## config.mk

```make
export PLATFORM = asap7
export DESIGN_NAME = uart_byte_tx
export DESIGN_NICKNAME = d
export VERILOG_FILES = /design/src/rtl/uart_byte_tx.sv
export SDC_FILE = /design/constraint.sdc
export NUM_CORES = 1
export LEC_CHECK = 0
export BUFFER_PORTS_ARGS = -buffer_cell BUFx2_ASAP7_75t_R
export CAP_MARGIN = 20
export CELL_PAD_IN_SITES_DETAIL_PLACEMENT = 2
export CELL_PAD_IN_SITES_GLOBAL_PLACEMENT = 2
export CORE_ASPECT_RATIO = 1.4
export CORE_MARGIN = 2
export CORE_UTILIZATION = 42
export CORNER = TC
export CTS_CLUSTER_SIZE = 10
export DETAILED_ROUTE_END_ITERATION = 16
export GPL_TIMING_DRIVEN = 1
export PLACE_DENSITY_LB_ADDON = 0.1
export SLEW_MARGIN = 20
export SYNTH_ARGS = -nofsm -noshare
export SYNTH_HDL_FRONTEND = slang
export SYNTH_SLANG_ARGS = --single-unit
```

## constraint.sdc

```tcl
# times in ps, capacitances in fF
create_clock -name sys_clk -period 540 [get_ports sys_clk]
set_input_delay 81 -clock sys_clk [delete_from_list [all_inputs] [get_ports sys_clk]]
set_output_delay 81 -clock sys_clk [all_outputs]
set_load 0.5 [all_outputs]
```

## src/rtl/uart_byte_tx.sv

```systemverilog
`default_nettype none
// ============================================================================
// Module      : uart_byte_tx
// Description : Buffered UART transmitter. Bytes are queued in a small FIFO
//               and sent as 1 start bit, 8 data bits MSB-first, an optional
//               even-parity bit and STOP_BITS stop bits. Frames leave
//               back-to-back while the FIFO holds data.
// Ports       : sys_clk    - single clock
//               rst_b      - asynchronous active-low reset
//               tx_data    - byte to queue
//               tx_valid   - tx_data valid this cycle
//               tx_ready   - FIFO can accept a byte (not full)
//               uart_tx    - serial line, idles high
//               tx_busy    - a frame is on the line
//               tx_done    - one-cycle pulse in the last stop-bit cycle
//               fifo_level - bytes queued, excluding the frame in flight
// Options     : define UART_TX_PARITY_EN to insert an even-parity bit
//               between D0 and the stop bit(s).
// Revision    : 1.0 - initial release
// ============================================================================
module uart_byte_tx #(
    parameter int CLKS_PER_BIT = 40,
    parameter int STOP_BITS    = 1,
    parameter int FIFO_AW      = 4
) (
    input  logic             sys_clk,
    input  logic             rst_b,
    input  logic [7:0]       tx_data,
    input  logic             tx_valid,
    output logic             tx_ready,
    output logic             uart_tx,
    output logic             tx_busy,
    output logic             tx_done,
    output logic [FIFO_AW:0] fifo_level
);

    localparam int                 c_DEPTH     = 1 << FIFO_AW;
    localparam int                 c_TW        = (CLKS_PER_BIT > 1) ? $clog2(CLKS_PER_BIT) : 1;
    localparam logic [c_TW-1:0]    c_BIT_LAST  = c_TW'(CLKS_PER_BIT - 1);
    localparam logic [c_TW-1:0]    c_BIT_PRE   = c_TW'(CLKS_PER_BIT - 2);
    localparam logic [c_TW-1:0]    c_TMR_ONE   = c_TW'(1);
    localparam logic               c_STOP_LAST = 1'(STOP_BITS - 1);
    localparam logic [FIFO_AW:0]   c_LVL_ONE   = (FIFO_AW + 1)'(1);
    localparam logic [FIFO_AW-1:0] c_PTR_ONE   = FIFO_AW'(1);

    typedef enum logic [2:0] {
        S_IDLE   = 3'd0,
        S_START  = 3'd1,
        S_DATA   = 3'd2,
`ifdef UART_TX_PARITY_EN
        S_PARITY = 3'd3,
`endif
        S_STOP   = 3'd4
    } state_t;

    // ------------------------------------------------------------------
    // FIFO
    // ------------------------------------------------------------------
    logic [7:0]         r_mem [c_DEPTH];
    logic [FIFO_AW-1:0] r_wr_ptr;
    logic [FIFO_AW-1:0] r_rd_ptr;
    logic [FIFO_AW:0]   r_level;
    logic               r_ready;
    logic [FIFO_AW:0]   w_level_nxt;
    logic               w_push;
    logic               w_pop;
    logic               w_nonempty;
    logic [7:0]         w_head;

    // ------------------------------------------------------------------
    // Serialiser
    // ------------------------------------------------------------------
    state_t             r_state;
    logic [c_TW-1:0]    r_timer;
    logic [2:0]         r_bit_idx;
    logic               r_stop_cnt;
    logic [7:0]         r_shift;
`ifdef UART_TX_PARITY_EN
    logic               r_parity;
`endif
    logic               r_tx;
    logic               r_busy;
    logic               r_done;
    logic               w_bit_end;
    logic               w_stop_end;

    // The push is gated by the registered ready, so a full FIFO refuses a
    // byte even in a cycle where a pop frees a slot.
    assign w_push     = tx_valid & r_ready;
    assign w_nonempty = (r_level != '0);
    assign w_head     = r_mem[r_rd_ptr];
    assign w_bit_end  = (r_timer == c_BIT_LAST);
    assign w_stop_end = w_bit_end && (r_stop_cnt == c_STOP_LAST);

    // Pop from IDLE, or from the last stop cycle so the next start bit
    // follows the stop bit with no idle gap.
    assign w_pop = w_nonempty &&
                   ((r_state == S_IDLE) || ((r_state == S_STOP) && w_stop_end));

    always_comb begin
        w_level_nxt = r_level;
        case ({w_push, w_pop})
            2'b10:   w_level_nxt = r_level + c_LVL_ONE;
            2'b01:   w_level_nxt = r_level - c_LVL_ONE;
            default: w_level_nxt = r_level;
        endcase
    end

    always_ff @(posedge sys_clk or negedge rst_b) begin
        if (!rst_b) begin
            r_wr_ptr <= '0;
            r_rd_ptr <= '0;
            r_level  <= '0;
            r_ready  <= 1'b1;
        end else begin
            if (w_push) r_wr_ptr <= r_wr_ptr + c_PTR_ONE;
            if (w_pop)  r_rd_ptr <= r_rd_ptr + c_PTR_ONE;
            r_level <= w_level_nxt;
            // The level MSB is set only when all entries are occupied.
            r_ready <= ~w_level_nxt[FIFO_AW];
        end
    end

    // Storage needs no reset: the pointers define which entries are valid.
    always_ff @(posedge sys_clk) begin
        if (w_push) r_mem[r_wr_ptr] <= tx_data;
    end

    // ------------------------------------------------------------------
    // Frame FSM. uart_tx is registered, so each transition loads the line
    // level for the state being entered.
    // ------------------------------------------------------------------
    always_ff @(posedge sys_clk or negedge rst_b) begin
        if (!rst_b) begin
            r_state    <= S_IDLE;
            r_timer    <= '0;
            r_bit_idx  <= '0;
            r_stop_cnt <= 1'b0;
            r_shift    <= '0;
`ifdef UART_TX_PARITY_EN
            r_parity   <= 1'b0;
`endif
            r_tx       <= 1'b1;
            r_busy     <= 1'b0;
            r_done     <= 1'b0;
        end else begin
            r_done <= 1'b0;
            case (r_state)
                S_IDLE: begin
                    r_tx    <= 1'b1;
                    r_busy  <= 1'b0;
                    r_timer <= '0;
                    if (w_pop) begin
                        r_shift <= w_head;
`ifdef UART_TX_PARITY_EN
                        r_parity <= ^w_head;
`endif
                        r_state <= S_START;
                        r_tx    <= 1'b0;
                        r_busy  <= 1'b1;
                    end
                end

                S_START: begin
                    if (w_bit_end) begin
                        r_timer   <= '0;
                        r_state   <= S_DATA;
                        r_bit_idx <= '0;
                        r_tx      <= r_shift[7];
                        r_shift   <= {r_shift[6:0], 1'b0};
                    end else begin
                        r_timer <= r_timer + c_TMR_ONE;
                    end
                end

                S_DATA: begin
                    if (w_bit_end) begin
                        r_timer <= '0;
                        if (r_bit_idx == 3'd7) begin
`ifdef UART_TX_PARITY_EN
                            r_state <= S_PARITY;
                            r_tx    <= r_parity;
`else
                            r_state    <= S_STOP;
                            r_stop_cnt <= 1'b0;
                            r_tx       <= 1'b1;
`endif
                        end else begin
                            r_bit_idx <= r_bit_idx + 3'd1;
                            r_tx      <= r_shift[7];
                            r_shift   <= {r_shift[6:0], 1'b0};
                        end
                    end else begin
                        r_timer <= r_timer + c_TMR_ONE;
                    end
                end

`ifdef UART_TX_PARITY_EN
                S_PARITY: begin
                    if (w_bit_end) begin
                        r_timer    <= '0;
                        r_state    <= S_STOP;
                        r_stop_cnt <= 1'b0;
                        r_tx       <= 1'b1;
                    end else begin
                        r_timer <= r_timer + c_TMR_ONE;
                    end
                end
`endif

                S_STOP: begin
                    // Raise done one edge early so it covers the final cycle.
                    r_done <= (r_timer == c_BIT_PRE) && (r_stop_cnt == c_STOP_LAST);
                    if (w_stop_end) begin
                        r_timer <= '0;
                        if (w_pop) begin
                            r_shift <= w_head;
`ifdef UART_TX_PARITY_EN
                            r_parity <= ^w_head;
`endif
                            r_state <= S_START;
                            r_tx    <= 1'b0;
                        end else begin
                            r_state <= S_IDLE;
                            r_busy  <= 1'b0;
                        end
                    end else if (w_bit_end) begin
                        r_timer    <= '0;
                        r_stop_cnt <= ~r_stop_cnt;
                    end else begin
                        r_timer <= r_timer + c_TMR_ONE;
                    end
                end

                default: begin
                    r_state <= S_IDLE;
                    r_tx    <= 1'b1;
                    r_busy  <= 1'b0;
                end
            endcase
        end
    end

    assign tx_ready   = r_ready;
    assign uart_tx    = r_tx;
    assign tx_busy    = r_busy;
    assign tx_done    = r_done;
    assign fifo_level = r_level;

endmodule
`default_nettype wire

```

## asap7_excerpts/config.mk

```make
# From asap7/config.mk (excerpt)
# The design's config.mk overrides what is set with ?=.
export DONT_USE_CELLS          = *x1p*_ASAP7* *xp*_ASAP7*
export DONT_USE_CELLS          += SDF* ICG*
export PLACE_DENSITY ?= 0.60
export MIN_ROUTING_LAYER       ?= M2
export MIN_CLK_ROUTING_LAYER   ?= M4
export MAX_ROUTING_LAYER       ?= M7
```

## asap7_excerpts/tech.lef

```lef
# From asap7/lef/asap7_tech_1x_201209.lef (excerpt)
LAYER M2
  TYPE ROUTING ;
  DIRECTION HORIZONTAL ;
  WIDTH 0.018 ;
  PITCH 0.045 0.036 ;
END M2
LAYER M3
  TYPE ROUTING ;
  DIRECTION VERTICAL ;
  PITCH 0.036 ;
  WIDTH 0.018 ;
END M3
LAYER M4
  TYPE ROUTING ;
  DIRECTION HORIZONTAL ;
  PITCH 0.048 ;
  WIDTH 0.024 ;
END M4
LAYER M5
  TYPE ROUTING ;
  DIRECTION VERTICAL ;
  PITCH 0.048 ;
  WIDTH 0.024 ;
END M5
LAYER M6
  TYPE ROUTING ;
  DIRECTION HORIZONTAL ;
  PITCH 0.064 ;
  WIDTH 0.032 ;
END M6
LAYER M7
  TYPE ROUTING ;
  DIRECTION VERTICAL ;
  PITCH 0.064 ;
  WIDTH 0.032 ;
  TYPE ROUTING ;
  DIRECTION VERTICAL ;
END M7
# From asap7/lef/asap7sc7p5t_28_R_1x_220121a.lef (excerpt)
SITE asap7sc7p5t
  CLASS CORE ;
  SIZE 0.054 BY 0.270 ;
END asap7sc7p5t
```

## asap7_excerpts/setRC.tcl

```tcl
# From asap7/setRC.tcl (excerpt)
# kohm/um and fF/um, for estimates until the routed wires are extracted.
set_layer_rc -layer M2 -resistance 4.62311E-02 -capacitance 1.84542E-01
set_layer_rc -layer M3 -resistance 3.63251E-02 -capacitance 1.53955E-01
set_layer_rc -layer M4 -resistance 2.03083E-02 -capacitance 1.89434E-01
set_layer_rc -layer M5 -resistance 1.93005E-02 -capacitance 1.71593E-01
set_layer_rc -layer M6 -resistance 1.18619E-02 -capacitance 1.76146E-01
set_layer_rc -layer M7 -resistance 1.25311E-02 -capacitance 1.47030E-01
set_wire_rc -signal -resistance 3.23151E-02 -capacitance 1.73323E-01
set_wire_rc -clock -resistance 5.13971E-02 -capacitance 1.44549E-01
```

## asap7_excerpts/cells.lib

```liberty
/* Parts of the Liberty data used for synthesis and timing (excerpt, values as in the source). It
   holds, for a selection of cell families, the type with the most instances after synthesis. Some
   cells of the worst setup path after synthesis are included. Delay tables are given for some arcs
   of that path, cut to the rows and columns near its slews and loads. Where several tables fit an
   arc's edges, the slowest sets its delay; tables that set no delay on this path are left out. The
   other tables are samples, cut to their first index points. All files have the units and
   conditions of the first. Other cells, attributes and tables are omitted. */
/* asap7/lib/NLDM/asap7sc7p5t_AO_RVT_TT_nldm_211120.lib.gz */
library (asap7sc7p5t_AO_RVT_TT_nldm_211120) {
  delay_model : table_lookup;
  capacitive_load_unit (1,ff);
  leakage_power_unit : "1pW";
  time_unit : "1ps";
  voltage_unit : "1V";
  nom_temperature : 25;
  nom_voltage : 0.7;
  operating_conditions (PVT_0P7V_25C) {
    process : 1;
    temperature : 25;
    voltage : 0.7;
  }
  lu_table_template (delay_template_7x7_x1) {
    variable_1 : input_net_transition;
    variable_2 : total_output_net_capacitance;
  }
  cell (AO21x1_ASAP7_75t_R) {
    area : 0.08748;
    leakage_power () {
      value : 121.333;
    }
    pin (Y) {
      direction : output;
      function : "(A1 * A2) + (B)";
      max_capacitance : 46.08;
      timing () {
        related_pin : "A2";
        timing_sense : positive_unate;
        timing_type : combinational;
        cell_fall (delay_template_7x7_x1) {
          index_1 ("20, 40");
          index_2 ("0.72, 1.44");
          values ( \
            "23.3386, 26.3504", \
            "28.2761, 31.4172" \
          );
        }
      }
    }
    pin (A1) {
      direction : input;
      capacitance : 0.556025;
    }
    pin (A2) {
      direction : input;
      capacitance : 0.57002;
    }
    pin (B) {
      direction : input;
      capacitance : 0.570737;
    }
  }
}
/* asap7/lib/NLDM/asap7sc7p5t_INVBUF_RVT_TT_nldm_220122.lib.gz */
library (asap7sc7p5t_INVBUF_RVT_TT_nldm_211120) {
  lu_table_template (delay_template_7x7_x1) {
    variable_1 : input_net_transition;
    variable_2 : total_output_net_capacitance;
  }
  cell (INVx1_ASAP7_75t_R) {
    area : 0.04374;
    pin (Y) {
      direction : output;
      function : "!A";
      max_capacitance : 46.08;
      timing () {
        related_pin : "A";
        timing_sense : negative_unate;
        timing_type : combinational;
        cell_rise (delay_template_7x7_x1) {
          index_1 ("20, 40, 80");
          index_2 ("0.72, 1.44, 2.88");
          values ( \
            "11.5932, 15.2686, 21.1646", \
            "15.6899, 20.6986, 28.2361", \
            "21.0838, 28.1233, 38.7407" \
          );
        }
      }
    }
    pin (A) {
      direction : input;
      capacitance : 0.619928;
    }
  }
}
/* asap7/lib/NLDM/asap7sc7p5t_OA_RVT_TT_nldm_211120.lib.gz */
library (asap7sc7p5t_OA_RVT_TT_nldm_211120) {
  cell (OA21x2_ASAP7_75t_R) {
    area : 0.10206;
    leakage_power () {
      value : 177.822;
    }
    pin (Y) {
      direction : output;
      function : "(A1 * B) + (A2 * B)";
      max_capacitance : 92.16;
    }
    pin (A1) {
      direction : input;
      capacitance : 0.554684;
    }
    pin (A2) {
      direction : input;
      capacitance : 0.584891;
    }
    pin (B) {
      direction : input;
      capacitance : 0.572654;
    }
  }
}
/* asap7/lib/NLDM/asap7sc7p5t_SEQ_RVT_TT_nldm_220123.lib */
library (asap7sc7p5t_SEQ_RVT_TT_nldm_220123) {
  lu_table_template (delay_template_7x7) {
    variable_1 : input_net_transition;
    variable_2 : total_output_net_capacitance;
  }
  power_lut_template (passive_power_template_7x1) {
    variable_1 : input_transition_time;
  }
  cell (DFFASRHQNx1_ASAP7_75t_R) {
    area : 0.37908;
    pin (QN) {
      direction : output;
      function : "IQN";
      max_capacitance : 46.08;
      timing () {
        related_pin : "CLK";
        timing_sense : non_unate;
        timing_type : rising_edge;
        cell_fall (delay_template_7x7) {
          index_1 ("5, 10");
          index_2 ("2.88, 5.76");
          values ( \
            "67.2161, 80.6453", \
            "68.9454, 82.3745" \
          );
        }
      }
    }
    pin (CLK) {
      direction : input;
      capacitance : 0.462899;
    }
    pin (D) {
      direction : input;
      capacitance : 0.561679;
    }
    pin (RESETN) {
      direction : input;
      capacitance : 0.73979;
    }
    pin (SETN) {
      direction : input;
      capacitance : 1.07945;
    }
    ff (IQN,IQNN) {
      clear : "!SETN";
      clocked_on : "CLK";
      next_state : "!D";
      preset : "!RESETN";
    }
  }
  cell (DFFHQNx1_ASAP7_75t_R) {
    area : 0.2916;
    leakage_power () {
      value : 229.737;
    }
    pin (QN) {
      direction : output;
      function : "IQN";
      max_capacitance : 46.08;
    }
    pin (CLK) {
      direction : input;
      capacitance : 0.474736;
      internal_power () {
        when : "(!D * !QN)";
        fall_power (passive_power_template_7x1) {
          index_1 ("5, 10, 20");
          values ( \
            "0.573837, 0.570405, 0.564506" \
          );
        }
      }
    }
    pin (D) {
      direction : input;
      capacitance : 0.558822;
    }
    ff (IQN,IQNN) {
      clocked_on : "CLK";
      next_state : "!D";
    }
  }
}
/* asap7/lib/NLDM/asap7sc7p5t_SIMPLE_RVT_TT_nldm_211120.lib.gz */
library (asap7sc7p5t_SIMPLE_RVT_TT_nldm_211120) {
  lu_table_template (delay_template_7x7_x1) {
    variable_1 : input_net_transition;
    variable_2 : total_output_net_capacitance;
  }
  cell (FAx1_ASAP7_75t_R) {
    area : 0.20412;
    pin (CON) {
      direction : output;
      function : "(!A * !B) + (!A * !CI) + (!B * !CI)";
      max_capacitance : 46.08;
      timing () {
        related_pin : "CI";
        timing_sense : negative_unate;
        timing_type : combinational;
        when : "(A * !B)";
        cell_fall (delay_template_7x7_x1) {
          index_1 ("10, 20, 40");
          index_2 ("0.72, 1.44, 2.88, 5.76");
          values ( \
            "15.781, 20.0678, 28.4641, 45.1133", \
            "18.8853, 23.1991, 31.6901, 48.2413", \
            "24.4416, 29.6789, 38.1638, 54.9147" \
          );
        }
      }
    }
    pin (SN) {
      direction : output;
      function : "(A * B * !CI) + (A * !B * CI) + (!A * B * CI) + (!A * !B * !CI)";
      max_capacitance : 46.08;
    }
    pin (A) {
      direction : input;
      capacitance : 1.82696;
    }
    pin (B) {
      direction : input;
      capacitance : 1.99671;
    }
    pin (CI) {
      direction : input;
      capacitance : 1.49446;
    }
  }
  cell (NAND2x1_ASAP7_75t_R) {
    area : 0.08748;
    leakage_power () {
      value : 91.2355;
    }
    pin (Y) {
      direction : output;
      function : "(!A) + (!B)";
      max_capacitance : 46.08;
    }
    pin (A) {
      direction : input;
      capacitance : 0.990183;
    }
    pin (B) {
      direction : input;
      capacitance : 0.990331;
    }
  }
  cell (NOR2x2_ASAP7_75t_R) {
    area : 0.1458;
    pin (Y) {
      direction : output;
      function : "(!A * !B)";
      max_capacitance : 92.16;
      timing () {
        related_pin : "A";
        timing_sense : negative_unate;
        timing_type : combinational;
        cell_rise (delay_template_7x7_x1) {
          index_1 ("10, 20, 40");
          index_2 ("2.88, 5.76, 11.52");
          values ( \
            "13.8412, 19.5567, 30.8409", \
            "16.5588, 22.3175, 33.6461", \
            "20.3832, 27.1956, 38.9716" \
          );
        }
      }
    }
    pin (A) {
      direction : input;
      capacitance : 1.93079;
    }
    pin (B) {
      direction : input;
      capacitance : 2.05083;
    }
  }
  cell (OR4x1_ASAP7_75t_R) {
    area : 0.10206;
    pin (Y) {
      direction : output;
      function : "(A) + (B) + (C) + (D)";
      max_capacitance : 46.08;
      timing () {
        related_pin : "D";
        timing_sense : positive_unate;
        timing_type : combinational;
        cell_fall (delay_template_7x7_x1) {
          index_1 ("5, 10, 20, 40");
          index_2 ("1.44, 2.88");
          values ( \
            "40.7448, 47.3437", \
            "41.7428, 48.3407", \
            "43.6281, 50.2253", \
            "47.0284, 53.5922" \
          );
        }
      }
    }
    pin (A) {
      direction : input;
      capacitance : 0.596175;
    }
    pin (B) {
      direction : input;
      capacitance : 0.551855;
    }
    pin (C) {
      direction : input;
      capacitance : 0.547777;
    }
    pin (D) {
      direction : input;
      capacitance : 0.567232;
    }
  }
  cell (XNOR2x2_ASAP7_75t_R) {
    area : 0.16038;
    pin (Y) {
      direction : output;
      function : "(A * B) + (!A * !B)";
      max_capacitance : 92.16;
      timing () {
        related_pin : "B";
        timing_sense : negative_unate;
        timing_type : combinational;
        when : "!A";
        cell_fall (delay_template_7x7_x1) {
          index_1 ("5, 10, 20, 40");
          index_2 ("1.44, 2.88");
          values ( \
            "34.1295, 37.7838", \
            "35.6131, 39.2336", \
            "38.2382, 41.883", \
            "42.1618, 45.8018" \
          );
        }
      }
    }
    pin (A) {
      direction : input;
      capacitance : 0.972655;
    }
    pin (B) {
      direction : input;
      capacitance : 0.940348;
    }
  }
}
```

# == The excerpt's cells in the synthesized netlist ==
# synth_cell_usage
cell_type,n,area_um2
DFFHQNx1,128,37.325
AO21x1,118,10.323
NAND2x1,115,10.060
OA21x2,78,7.961
INVx1,65,2.843
DFFASRHQNx1,38,14.405
XNOR2x2,10,1.604
OR4x1,3,0.306
FAx1,2,0.408
NOR2x2,1,0.146
types not in the excerpt (32),346,33.607
total,904,118.987

# == Slew, load and delay along the worst setup path after synthesis ==
# No wires, ideal clock.
# synth_path_start
path_kind,register to register
launch_clock_arrival_ps,0.0
# synth_arcs
cell_type,pins,edge_in_out,input_slew_ps,output_load_fF,arc_delay_ps,out_arrival_ps
DFFASRHQNx1,CLK -> QN,rise -> fall,0.0,3.99,70.7,70.7
OR2x2,B -> Y,fall -> fall,45.2,2.36,36.6,107.2
OR4x1,D -> Y,fall -> fall,15.2,2.11,45.8,153.0
AO21x1,A2 -> Y,fall -> fall,23.7,1.20,26.3,179.3
BUFx6f,A -> Y,fall -> fall,13.5,7.83,22.5,201.9
NOR2x2,A -> Y,fall -> rise,13.6,4.46,18.0,219.8
FAx1,CI -> CON,rise -> fall,25.4,2.16,29.2,249.1
INVx1,A -> Y,fall -> rise,42.1,1.49,21.4,270.4
FAx1,CI -> CON,rise -> fall,24.4,1.17,22.9,293.3
INVx1,A -> Y,fall -> rise,31.0,0.59,13.1,306.4
AND3x1,A -> Y,rise -> rise,14.3,0.56,23.6,330.0
AO21x1,B -> Y,rise -> rise,11.6,0.94,16.9,346.9
XNOR2x2,B -> Y,rise -> fall,13.5,0.56,34.3,381.2
# synth_capture
arrival_time_ps,381.2
t_required_ps,531.3
setup_slack_ps,150.1

==> out/results.ini <==
[sta]
setup_violations=0
fin_skew_ps=5.607
tns_ps=0
slew_headroom=0.3659
tightest_slew_ps=202.9
period_minus_slack_ps=443.0
slew_viol_final=0
max_freq_mhz=2257
hold_viol=0
rsz0062_at_grt=no
period_share=0.8204

[worst_setup_path]
end_kind=flop
reg2reg_from=r_state[0]
max_stage_delay_ps=89
worst-path-max-fanout=9
worst-path-buf-inv=2
worstSetupStartpoint=r_state[0]
timing.rr.end=fifo_level[3]
crit_arrival_ps=510
required_ps=607
r2r_setup_slack_ps=97
worstRegToRegCells=11
cp.depth=11
critPathKind=reg2reg
crit_path_start_kind=flop
worst_path_max_delay_cell=DFFASRHQNx1
critPathCapture=fifo_level[3]
critPathTopFamily=simple AND/OR/NAND/NOR gates
path_cells=NAND2x1 > OR2x2 > AO21x1 > NOR2x2 > FAx1 > INVx1 > FAx1 > INVx1 > AND3x1 > AO21x1 > XNOR2x2

[placed_design]
port_buffers=19
dp.cells=1048
gp_congestion=0.5771
hpwl_um=1877

[detailed_routing]
viasPerCell=7.265
ant_nets=0
vias=7846
dr.pass1.iters=4
routedWlPerCell_um=2.537
wl_um=2740
drt-initial-drc-count=130
drc=0

[yosys]
syn-instance-count=904
ys_seq_area_frac=0.4348
avgSynthCellArea_um2=0.1316
synth-async-reset-ratio=0.2289
synth_seq_cells=166
syn_area_um2=119.0
ys.flop_type=DFFHQNx1
ys_types=42
synth-warning-count=1

[power]
pwr_density_cell_nw_per_um2=5541
seqPwrFrac=0.483
p_sw_mw=0.1571
clkPwrFrac=0.492
leakagePower_nw=123.6
intPower_mw=0.5497
p_sw_frac=0.2222
comb_power_share=0.025
vdd_drop_max_mv=1.884

[clock_network]
cts_hold_buf=0
clock_path_buffers=2
root_buffer=BUFx4
htreeDepth=4
cts.clk_slew.worst_paths_ps=16
cts_tree=done
post_cts.repair.setup_buffers=0
postCtsResizedCells=0
cts-buffers-inserted=17
cts_sinks=166
worstSkewPairLatency_ps=87

[global_route]
globalRouteTotalUtil=0.07776
grt_pass1_wl_um=4223
grt_remaining_overflow=0
grt_max_degree=88
grt_pass1_vias=7750

[floorplanning]
core_region_area_um2=278.9
rows=73
die_w_um=18.23
io-pin-count=20
die_y_um=23.92
initial_core_util=0.4267
dieArea_um2=435.9

[final_layout]
layout-drive-gt1-share=0.2645
multi_input_area_um2=59.36
final_nets=934
register_area_um2=51.73
syn_to_final_growth_pct=7.218
nFillCells=1718
antennaDiodeCount=0
fin_cells=1080

[hold_path]
hp-class=in2async

[job]
drv_cap=0

[run_status]
outcome=finished, final reports clean

[synthesized netlist by cell type, types with 5 or more instances]
cell type / instances / area share
AO21x1: 118 / 0.087
BUFx2: 52 / 0.032
INVx1: 65 / 0.024
NAND2x1: 115 / 0.085
AOI21x1: 9 / 0.0088
OA211x2: 39 / 0.038
AND3x1: 13 / 0.0096
XNOR2x2: 10 / 0.013
DFFHQNx1: 128 / 0.31
AND2x2: 47 / 0.035
DFFASRHQNx1: 38 / 0.12
OR3x1: 33 / 0.024
AND4x1: 9 / 0.0077
BUFx3: 7 / 0.0051
OR2x2: 5 / 0.0037
OA21x2: 78 / 0.067
NOR2x1: 78 / 0.057
AOI22x1: 8 / 0.0098
OAI21x1: 11 / 0.011
[power by group through the flow]
| stage | logic [mW] | registers [mW] | clock network, mW |
|---|---|---|---|
| after detailed placement | 0.0181 | 0.352 | 0 |
| after global routing | 0.0193 | 0.341 | 0.363 |
| after floorplan | 0.0113 | 0.352 | 0 |
| after global placement | 0.0177 | 0.352 | 0 |
| after CTS | 0.0181 | 0.341 | 0.352 |
| final | 0.0180 | 0.341 | 0.348 |
[metrics by stage]
step                hold slack [ps]  area, um2  setup WS, ps    util  total power, mW
floorplan                     54.33      120.6         150.1       -           0.3629
global route                  27.58      127.6         77.20  0.4575           0.7233
finish                        26.81      127.6         96.99  0.4575           0.7069
global placement              61.72      121.8         113.0  0.4368           0.3695
CTS                           26.52      127.6         93.57  0.4575           0.7113
detailed placement            62.71      121.8         99.13  0.4368           0.3700
[worst min path at each step]
stage	from	endpoint	slack (ps)	cells past startpoint
floorplan	rst_b	tx_ready	54	0
global placement	fifo_level[4]	fifo_level[4]	62	1
detailed placement	r_shift[0]	r_shift[0]	63	1
CTS	rst_b	tx_done	27	1
global route	rst_b	tx_done	28	1
finish	rst_b	tx_done	27	1
[state kept, by name, indices dropped and copies added, names as in the netlist]
register	cells
r_wr_ptr	4
r_state	3
uart_tx	1
tx_ready	1
r_timer	6
r_stop_cnt	1
tx_done	1
fifo_level	5
r_rd_ptr	4
r_bit_idx	3
tx_busy	1
r_shift	8
r_mem	128
[layout by cell type (no fill, tap or decap), types with 3 or more instances in the layout]
| cell type | netlist | routed |
|---|---|---|
| AOI22x1 | 8 | 8 |
| NOR2x1 | 78 | 78 |
| OR2x2 | 5 | 5 |
| INVx3 | 0 | 4 |
| AND2x2 | 47 | 47 |
| TIEHIx1 | 1 | 38 |
| OA21x2 | 78 | 78 |
| AND5x1 | 3 | 3 |
| AOI21x1 | 9 | 9 |
| OAI21x1 | 11 | 11 |
| NAND2x1 | 115 | 115 |
| DFFASRHQNx1 | 38 | 38 |
| BUFx10 | 0 | 21 |
| AO21x1 | 118 | 118 |
| AND2x4 | 3 | 3 |
| BUFx3 | 7 | 4 |
| AO32x1 | 3 | 3 |
| DFFHQNx1 | 128 | 128 |
| INVx1 | 65 | 64 |
| BUFx2 | 52 | 19 |
| AND4x1 | 9 | 9 |
| OR5x1 | 3 | 3 |
| XNOR2x2 | 10 | 10 |
| OA211x2 | 39 | 39 |
| OR4x1 | 3 | 3 |
| AND3x1 | 13 | 13 |
| OR3x1 | 33 | 33 |
[layer usage]
| metal | global-route usage | wire (um) | vias to the layer above |
|---|---|---|---|
| M7 | 0 | 0 | - |
| M6 | 0 | 0 | 0 |
| M5 | 0.02209 | 65 | 0 |
| M4 | 0.01627 | 119 | 40 |
| M3 | 0.1728 | 1466 | 234 |
| M2 | 0.1637 | 1087 | 4556 |
| M1 | - | - | 3016 |
[cells by family after synthesis]
group | count (synthesis) | synth area share
adders and majority gates | 3 | 0.004534
AOI/OAI and AO/OA | 275 | 0.2365
DFF | 166 | 0.4348
xor gates and xnor gates | 14 | 0.01912
other | 1 | 0.0003676
buffers and inverters | 129 | 0.06605
and+or+nand+nor | 316 | 0.2387
[final cells by class]
class,count,share of cell area
timing repair buffer,24,0.01474
tap,146,0.03337
sequential,166,0.4055
clock inverter,7,0.004686
multi-input combinational,608,0.4653
tie,38,0.01303
inverter,66,0.02286
clock buffer,25,0.04057
Note: power is estimated with default switching activity, not from simulation.
